`src/rtl/ins_issuer_if.sv`:
```
// Command handshake between a producer and the instruction issuer.
interface ins_issuer_if;
  logic        cmd_valid;
  logic        cmd_ready;
  logic [3:0]  cmd_opcode;
  logic [11:0] cmd_address;

  modport master (output cmd_valid, cmd_opcode, cmd_address, input cmd_ready);
  modport slave  (input cmd_valid, cmd_opcode, cmd_address, output cmd_ready);
endinterface

```
`src/rtl/ins_issuer.sv`:
```
// Instruction issuer: buffers {opcode, address} commands in a small FIFO and
// drives them onto insin with a one-cycle loadIR strobe, spacing strobes by
// GAP idle cycles.
module ins_issuer #(
  parameter int DEPTH = 4,
  parameter int GAP   = 1
) (
  input  logic                   clk,
  input  logic                   rst,
  ins_issuer_if.slave            cmd,
  output logic [15:0]            insin,
  output logic                   loadIR,
  output logic [$clog2(DEPTH):0] count,
  output logic                   busy
);
  localparam int AW = $clog2(DEPTH);
  localparam int CW = AW + 1;
  localparam logic [3:0] GAP_LD = (GAP > 0) ? 4'(GAP - 1) : 4'd0;

  typedef enum logic [1:0] {IDLE, ISSUE, HOLD} state_t;

  state_t          state;
  logic [15:0]     mem [DEPTH];
  logic [AW-1:0]   wr_ptr, rd_ptr;
  logic [3:0]      gap_cnt;
  logic            full, empty, push, pop;
  logic [15:0]     head;

  assign full          = (count == CW'(DEPTH));
  assign empty         = (count == '0);
  assign cmd.cmd_ready = !full;
  assign push          = cmd.cmd_valid && !full;
  assign head          = mem[rd_ptr];
  assign busy          = !empty || (state != IDLE);

  // Pop whenever the FSM is about to raise or keep loadIR. An expiring HOLD
  // issues directly so the steady-state pulse period is exactly GAP+1.
  always_comb begin
    pop = 1'b0;
    case (state)
      IDLE:    pop = !empty;
      ISSUE:   pop = (GAP == 0) && !empty;
      HOLD:    pop = (gap_cnt == 4'd0) && !empty;
      default: pop = 1'b0;
    endcase
  end

  // FIFO storage; contents need no reset, pointers and count define validity.
  always_ff @(posedge clk) begin
    if (push) mem[wr_ptr] <= {cmd.cmd_opcode, cmd.cmd_address};
  end

  // Pointers wrap naturally since DEPTH is a power of two.
  always_ff @(posedge clk) begin
    if (rst) begin
      wr_ptr <= '0;
      rd_ptr <= '0;
      count  <= '0;
    end else begin
      if (push) wr_ptr <= wr_ptr + 1'b1;
      if (pop)  rd_ptr <= rd_ptr + 1'b1;
      case ({push, pop})
        2'b10:   count <= count + 1'b1;
        2'b01:   count <= count - 1'b1;
        default: count <= count;
      endcase
    end
  end

  // Issue FSM with registered insin/loadIR; insin only moves when loadIR is set.
  always_ff @(posedge clk) begin
    if (rst) begin
      state   <= IDLE;
      insin   <= 16'h0000;
      loadIR  <= 1'b0;
      gap_cnt <= 4'd0;
    end else begin
      loadIR <= 1'b0;
      case (state)
        IDLE: begin
          if (pop) begin
            insin  <= head;
            loadIR <= 1'b1;
            state  <= ISSUE;
          end
        end
        ISSUE: begin
          if (GAP == 0) begin
            if (pop) begin
              insin  <= head;
              loadIR <= 1'b1;
            end else begin
              state <= IDLE;
            end
          end else begin
            gap_cnt <= GAP_LD;
            state   <= HOLD;
          end
        end
        HOLD: begin
          if (gap_cnt == 4'd0) begin
            if (pop) begin
              insin  <= head;
              loadIR <= 1'b1;
              state  <= ISSUE;
            end else begin
              state <= IDLE;
            end
          end else begin
            gap_cnt <= gap_cnt - 4'd1;
          end
        end
        default: state <= IDLE;
      endcase
    end
  end
endmodule

```
`src/flat_wrapper.sv`:
```
// flat-port wrapper written by rule: the top's interface ports become plain ports
module ins_issuer_flat 
#(
  parameter int DEPTH = 4,
  parameter int GAP   = 1
)
  (clk, rst, insin, loadIR, count, busy, cmd_cmd_valid, cmd_cmd_opcode, cmd_cmd_address, cmd_cmd_ready);
  ins_issuer_if cmd_i ();
  input  logic clk;
  input  logic rst;
  output logic [15:0] insin;
  output logic loadIR;
  output logic [$clog2(DEPTH):0] count;
  output logic busy;
  input wire logic [$bits(cmd_i.cmd_valid)-1:0] cmd_cmd_valid;
  input wire logic [$bits(cmd_i.cmd_opcode)-1:0] cmd_cmd_opcode;
  input wire logic [$bits(cmd_i.cmd_address)-1:0] cmd_cmd_address;
  output wire logic [$bits(cmd_i.cmd_ready)-1:0] cmd_cmd_ready;
  assign cmd_i.cmd_valid = cmd_cmd_valid;
  assign cmd_i.cmd_opcode = cmd_cmd_opcode;
  assign cmd_i.cmd_address = cmd_cmd_address;
  assign cmd_cmd_ready = cmd_i.cmd_ready;
  ins_issuer #(.DEPTH(DEPTH), .GAP(GAP)) u_core (.clk(clk), .rst(rst), .cmd(cmd_i), .insin(insin), .loadIR(loadIR), .count(count), .busy(busy));
endmodule
```
`config.mk`:
```
export PLATFORM = asap7
export DESIGN_NAME = ins_issuer_flat
export DESIGN_NICKNAME = d
export VERILOG_FILES = /design/src/rtl/ins_issuer_if.sv /design/src/rtl/ins_issuer.sv /design/src/flat_wrapper.sv
export SDC_FILE = /design/constraint.sdc
export NUM_CORES = 1
export LEC_CHECK = 0
export ABC_AREA = 0
export BUFFER_PORTS_ARGS = -buffer_cell BUFx3_ASAP7_75t_R
export CORE_UTILIZATION = 57
export CORNER = BC
export DETAILED_ROUTE_END_ITERATION = 6
export PLACE_DENSITY = 0.76
export REMOVE_ABC_BUFFERS = 1
export SETUP_SLACK_MARGIN = 10.0
export SYNTH_ARGS = -nofsm -noshare
export SYNTH_HDL_FRONTEND = slang
export SYNTH_SLANG_ARGS = --single-unit
export TNS_END_PERCENT = 100
```
`constraint.sdc`:
```
# times in ps, capacitances in fF
create_clock -name clk -period 210 [get_ports clk]
set_clock_uncertainty 10 [all_clocks]
set_input_delay 21 -clock clk [delete_from_list [all_inputs] [get_ports clk]]
set_output_delay 21 -clock clk [all_outputs]
set_load 1 [all_outputs]
```
==> results.md, run 1 <==
- GPL Wtd Cong: between 0.5 and 0.6
- Antenna cells: 0
- Adder-cell share of the synthesized area: 0
- Hold_sp: rst
- P_int: ~2.1 mW
- Critical path class: reg -> reg
- Clock Sinks: between 90 and 100
- Worst slew pin tran: about 64 ps
- Worst-case clock buffer depth: 2
- Top-count cell post-synth: DFFHQNx1
- Global route overflow: 0
- Hold Crit Depth: 5
- Gr usage total: 0.0923
- Cts bufs inserted: 9
- NumNets Final: 602
- Reg2reg setup slack: just over 9 ps
- Width of the die: around 12 µm
- Final Non-Filler Cells: 662
- Placed Instances: between 500 and 600
- RSZ-0062 raised after global routing: true
- Clk Latency, worst-skew pair: ~49 ps
- First-pass GRT wire length: 1820 µm
- Maximum VDD drop: 0.0144 V
- Synth area leaders: DFFHQNx1 46%, AO21x1 9.4%, NOR2x1 9.4%
- Max_cap viols: 0
- # DRC: 0
- Max Fclk: approximately 5.0 GHz
- Sw Share: 0.316
- Largest net degree at the start of global routing: 37
- Post-route ant nets: 0
- CP Capture Type: flip-flop
- R2R depth: 6
- Largest family of logic cells by synthesized area: simple AND/OR/NAND/NOR gates
- Mapped Cells: about 460
- Reg-to-reg endpoint: u_core.count[2]$_SDFFE_PP0P_
- P_leak: between 40 and 50 nW
- FF-to-FF Start: u_core.count[0]$_SDFFE_PP0P_
- Area leader, netlist: DFFHQNx1
- Complex-gate fraction of the synthesized area: 0.219
- Status: finished, final reports clean
- Post-synthesis async set-or-reset flop share: 0
- Leading register cell type out of synthesis: DFFHQNx1
- Clk pin slew, worst setup/hold paths: 32 ps
- Pins Over Slew Limit: 0
- Commonest cells post-synth: 96 x DFFHQNx1, 65 x AO21x1, 65 x NOR2x1, 60 x INVx1, 43 x OA211x2
- # H-tree levels: 3
- Io pins: between 40 and 50
- Startpoint Class: flip-flop
- I/O Buffers: 40
- Die Footprint: ~150 µm²
- Area share of xor/xnor cells in the synthesized design: 0.0107
- Synth cell types: 26
- Synth top area share: 0.465
- Vias: around 4300
- CTS tree: done
- Final worst path period need: approximately 200 ps
- Finish-stage setup viols: 0
- Synthesized flop and latch total: 96
- Share of post-route cells with drive strength above 1: 0.391
- Initial DRC count: 70
- Switching pwr: roughly 970 µW
- Worst EP arrival: about 240 ps
- Slew Limit Headroom: 0.800
- CP Data Required Time: ~250 ps
- Hold slack: roughly 7 ps
- Vias per cell: approximately 6.5
- Clk network pwr share: 0.115
- Vias in the first global route: a little over 4000
- Synth Area per Inst: approximately 0.13 µm²
- Hold Path Class: in -> reg
- WL/cell: ~1.7 µm
- DP HPWL: 693 µm
- Fillcell total: roughly 530
- Final period utilization: 0.957
- Ys Warns: 1
- Worst-path fanout max: 5
- Die Ht: roughly 12 µm
- CTS Root Cell: BUFx2
- Hold EP: u_core.gap_cnt[2]$_SDFFE_PP0P_
- Initial Utilization: 0.591
- Detailed Routing Iterations Pass 1: 3
- Area grow syn2layout: 21.0%
- Sequential fraction of design power: 0.454
- Seq/Total Area, Yosys: 0.465
- Post-synthesis cell area: 60.2 µm²
- Std cell rows: 37
- Pwr/cell area: ~42000 nW/µm²
- Routed WL: roughly 1100 µm
- Core area: 102 µm²
- Final hold vios: 0
- Simple-Gate Fraction of Synth Area: 0.219
- Comb power frac: 0.432
## power by group through the flow
stage	clock, mW	combinational, mW	sequential (mW)
after floorplan	0	0.924	1.43
after global placement	0	1.21	1.41
after detailed placement	0	1.22	1.42
after CTS	0.352	1.29	1.39
after global routing	0.371	1.39	1.41
final	0.351	1.32	1.39
## flip-flops by register name, summed over array words and instances, names as in the netlist, named ones only
register	count
u_core.count	3
u_core.gap_cnt	4
u_core.insin	16
u_core.loadIR	1
u_core.mem	64
u_core.rd_ptr	2
u_core.state	2
u_core.wr_ptr	2
## area by class of cell
cell class | count | area, µm² | share of cell area
clock inverters | 2 | 0.146 | 0.00200
well taps | 74 | 2.16 | 0.0296
inverters | 62 | 2.74 | 0.0376
repair buffers | 136 | 11.5 | 0.158
flip-flops and latches | 96 | 28.0 | 0.384
multi-input cells | 278 | 27.1 | 0.372
clock buffers | 14 | 1.22 | 0.0168
## worst max path at each step
stage	startpoint	end	slack, ps	cells after the start
global route	u_core.count[1]$_SDFFE_PP0P_	u_core.count[2]$_SDFFE_PP0P_	7	6
finish	u_core.count[0]$_SDFFE_PP0P_	u_core.count[2]$_SDFFE_PP0P_	9	6
CTS	u_core.count[1]$_SDFFE_PP0P_	busy	11	4
floorplan	flip-flop	u_core.insin[6]$_SDFFE_PP0P_	-109	4
global placement	u_core.count[1]$_SDFFE_PP0P_	u_core.count[1]$_SDFFE_PP0P_	21	6
detailed placement	u_core.count[1]$_SDFFE_PP0P_	u_core.count[1]$_SDFFE_PP0P_	19	6
## cells by family (layout without fill, tap and decap cells)
group / after synthesis / after routing
simple gates: 148 / 148
compound gates: 126 / 126
flops: 96 / 96
buf+inv: 90 / 214
xor+xnor: 4 / 4
## metrics by stage
stage                util  cell area, µm²  TNS (ps)  power (mW)  setup WS [ps]
floorplan               -            57.8     -3279        2.36           -109
global placement    0.646            65.8         0        2.62           21.1
detailed placement  0.646            65.8         0        2.64           19.4
CTS                 0.705            71.9         0        3.03           11.4
global route        0.715            72.9         0        3.17           7.38
finish              0.715            72.9         0        3.06           9.13
## critical path, cell delays in order (launching register included)
cell and delay (ps):
DFFHQNx1 52, NAND2x1 14, BUFx3 16, OA221x2 32, OR4x1 32, OA211x2 27
OA21x2 17
## metal layers
metal | global-route usage | part of all wire | vias up | routed length, µm
M1 | - | - | 1766 | -
M2 | 0.214 | 0.40 | 2271 | 443
M3 | 0.184 | 0.48 | 216 | 533
M4 | 0.0213 | 0.092 | 31 | 103
M5 | 0.0311 | 0.030 | 0 | 34
M6 | 0 | 0 | 0 | 0
M7 | 0 | 0 | - | 0
## cell usage in the layout, fill, tap and decap left out, types with 2 or more instances in the layout
| cell | instances |
|---|---|
| AND3x1 | 5 |
| INVx2 | 2 |
| OR3x1 | 21 |
| OA211x2 | 43 |
| OR4x1 | 3 |
| INVx1 | 60 |
| BUFx2 | 77 |
| AND3x2 | 2 |
| DFFHQNx1 | 96 |
| BUFx10 | 3 |
| OA21x2 | 7 |
| BUFx6f | 3 |
| AND2x2 | 15 |
| NOR2x1 | 65 |
| AOI211x1 | 6 |
| INVx3 | 2 |
| AND4x2 | 2 |
| AO21x1 | 65 |
| BUFx4 | 2 |
| XNOR2x2 | 4 |
| NAND2x1 | 30 |
| AND4x1 | 2 |
| AOI21x1 | 3 |
| BUFx3 | 63 |
## what timing repair did
item	CTS	global route
endpoints found under the setup margin	0	9
resized for setup	0	9
hold endpoints to repair	70	0
hold buffers	65	0
setup buffers	0	5
Power figures use the tool's default switching activity.
==> run 2, diff against run 1 <==
--- a/config.mk
+++ b/config.mk
@@ -10,7 +10,7 @@
 export CORE_UTILIZATION = 57
 export CORNER = BC
 export DETAILED_ROUTE_END_ITERATION = 6
-export PLACE_DENSITY = 0.76
+export PLACE_DENSITY_LB_ADDON = 0.3
 export REMOVE_ABC_BUFFERS = 1
 export SETUP_SLACK_MARGIN = 10.0
 export SYNTH_ARGS = -nofsm -noshare
==> run 2 against run 1 <==
  * Clock power is 9.4% lower
  * Design area shrank 3.2%
  * Maximum frequency grew 2.4%
  * Via count shrank 3.0%
  * Combinational power decreased by 5%
  * Worst setup slack improved by 4.6 ps
  * Non-clock buffer count is 26 lower
  * Die area stayed put
  * Register-to-register slack improved by 5 ps
  * Global-route usage fell by 0.75 points
  * Count of clock-buffer cells in the layout unchanged
  * Highest routed layer unchanged
  * Cell count down 4.2%
==> results.md, run 2 (same netlist as run 1, synthesis figures left out) <==
- Comb power frac: 0.422 (was 0.432)
- Post-route ant nets: 0 (unchanged)
- FF+latch area: 28.0 µm² (about the same)
- Vias in the first global route: 3872 (was 4047)
- Final period utilization: 0.934 (was 0.957)
- Most frequent cells in the layout: 95 x DFFHQNx1, 65 x AO21x1, 65 x NOR2x1, 65 x BUFx2, 60 x INVx1 (was 96 x DFFHQNx1, 77 x BUFx2, 65 x AO21x1, 65 x NOR2x1, 63 x BUFx3)
- Core area: 102 µm² (unchanged)
- Clock Sinks: 96 (unchanged)
- Finish-stage setup viols: 0 (unchanged)
- Std cell rows: 37 (unchanged)
- Pins Over Slew Limit: 0 (unchanged)
- Initial Utilization: 0.591 (unchanged)
- P_leak: 42.9 nW (was 44.9 nW)
- Vias: 4156 (was 4284)
- Die Ht: 12.3 µm (unchanged)
- Share of post-route cells with drive strength above 1: 0.361 (was 0.391)
- Gr usage total: 0.0847 (was 0.0923)
- Switching pwr: 935 µW (was 968 µW)
- Sequential fraction of design power: 0.470 (was 0.454)
- Pwr/cell area: 41900 nW/µm² (was 42000 nW/µm²)
- Cts bufs inserted: 9 (unchanged)
- Clk network pwr share: 0.108 (was 0.115)
- Fillcell total: 530 (was 533)
- Final worst path period need: 196 ps (was 201 ps)
- Slew Limit Headroom: 0.812 (was 0.800)
- Detailed Routing Iterations Pass 1: 4 (was 3)
- Placed Instances: 566 (was 574)
- CP Capture Type: output pin (was flip-flop)
- Global route overflow: 0 (unchanged)
- RSZ-0062 raised after global routing: true (unchanged)
- Antenna cells: 0 (unchanged)
- Die Footprint: 151 µm² (unchanged)
- Slowest stage cell, crit path: DFFHQNx2 (was DFFHQNx1)
- Max Fclk: 5.10 GHz (was 4.98 GHz)
- Final hold vios: 0 (unchanged)
- GPL Wtd Cong: 0.522 (was 0.514)
- First-pass GRT wire length: 1680 µm (was 1820 µm)
- Io pins: 41 (unchanged)
- Clk Latency, worst-skew pair: 49 ps (about the same)
- Critical path's largest stage delay: 56 ps (was 52 ps)
- Maximum VDD drop: 0.0159 V (was 0.0144 V)
- Initial DRC count: 97 (was 70)
- Area of the multi-input gates: 27.1 µm² (about the same)
- DP HPWL: 622 µm (was 693 µm)
- Startpoint Class: flip-flop (unchanged)
- Largest register FFs: 64 (unchanged)
- Final Non-Filler Cells: 634 (was 662)
- Area grow syn2layout: 17.1% (was 21.0%)
- Worst EP arrival: 165 ps (was 240 ps)
- Setup TNS: 0 ps (unchanged)
- P_int: 2.02 mW (was 2.09 mW)
- Most common cell after layout, fill and taps aside: DFFHQNx1 (unchanged)
- # DRC: 0 (unchanged)
- Clk pin slew, worst setup/hold paths: 32 ps (about the same)
- Largest net degree at the start of global routing: 33 (was 37)
- Crit path cell chain: AND2x4 -> AND4x1 -> INVx1 -> BUFx3 (was NAND2x1 -> BUFx3 -> OA221x2 -> OR4x1 -> OA211x2 -> OA21x2)
- Buf/Inv on CP: 2 (was 1)
- Max_cap viols: 0 (unchanged)
- Vias per cell: 6.56 (was 6.47)
- Worst-case clock buffer depth: 2 (unchanged)
- Critical path class: reg -> out (was reg -> reg)
- # H-tree levels: 3 (unchanged)
- Worst slew pin tran: 60.1 ps (was 64.1 ps)
- CTS Root Cell: BUFx2 (unchanged)
- Hold Path Class: in -> reg (unchanged)
- Worst-path fanout max: 5 (unchanged)
- Largest reg by FF count: u_core.mem (unchanged)
- WL/cell: 1.59 µm (was 1.68 µm)
- I/O Buffers: 40 (unchanged)
- NumNets Final: 576 (was 602)
- CP Data Required Time: 179 ps (was 249 ps)
- Top flop regs: u_core.mem x64, u_core.insin x16, u_core.gap_cnt x4 (unchanged)
- Status: finished, final reports clean (unchanged)
- Width of the die: 12.3 µm (unchanged)
- Sw Share: 0.316 (about the same)
- CTS tree: done (unchanged)
- Crit path max-delay family: flip-flops (was compound AO/OA/AOI/OAI gates)
- Routed WL: 1010 µm (was 1120 µm)
[run 2: cell count changes in the layout (fill, tap and decap cells not counted), sizes merged]
cell  delta
INV      -2
BUF     -26
[run 2: per-stage QoR]
step,hold WS [ps],utilization,setup slack [ps],cell area [µm²],total power [mW]
2_1_floorplan,5.73,-,-109,57.8,2.36
3_3_place_gp,22.6,0.640,21.0,65.3,2.61
3_5_place_dp,22.8,0.640,18.5,65.3,2.63
4_1_cts,0.147,0.687,10.7,70.1,2.95
5_1_grt,0.639,0.692,8.86,70.5,3.06
6_report,1.02,0.692,13.8,70.5,2.96
[run 2: final cells by class]
type	instances	area share
Multi-Input combinational cell	278	0.385
Clock buffer	14	0.0163
Sequential cell	96	0.397
Inverter	62	0.0389
Timing Repair Buffer	110	0.132
Tap cell	74	0.0306
[run 2: power groups by stage]
stage               sequential [mW]  clock [mW]  combinational (mW)
finish                         1.39       0.318                1.25
global route                   1.41       0.338                1.31
CTS                            1.39       0.319                1.24
detailed placement             1.41           0                1.21
global placement               1.41           0                1.20
floorplan                      1.43           0               0.924
[run 2: layer usage]
layer | up-vias | part of all wire | wire (µm) | track usage
M5 | 0 | 0.033 | 33 | 0.0319
M2 | 2212 | 0.39 | 395 | 0.189
M3 | 196 | 0.48 | 484 | 0.173
M7 | - | 0 | 0 | 0
M6 | 0 | 0 | 0 | 0
M4 | 36 | 0.093 | 94 | 0.0191
M1 | 1712 | - | - | -
[run 2: what timing repair did]
item | 4_1_cts | 5_1_grt
setup buffers | 0 | 0
endpoints found under the setup margin | 0 | 8
endpoints found under the hold margin | 71 | 15
resized for setup | 0 | 4
hold buffers | 50 | 4
[run 2: worst paths after layout]
path                                  start                             end  slack (ps)  cells past startpoint
min                           cmd_cmd_valid    u_core.count[1]$_SDFFE_PP0P_           1                      5
min reg2reg  u_core.gap_cnt[3]$_SDFFE_PP0P_  u_core.gap_cnt[3]$_SDFFE_PP0P_          33                      2
max reg2reg    u_core.count[1]$_SDFFE_PP0P_      u_core.mem[2][7]$_DFFE_PP_          14                      7
max            u_core.count[1]$_SDFFE_PP0P_                            busy          14                      4
[run 2: worst register-to-register path: cells and delay by family (launching register included)]
kind	cells	stage delay (ps)
flops	1	57
simple gates	3	53
compound gates	2	42
buf+inv	2	35
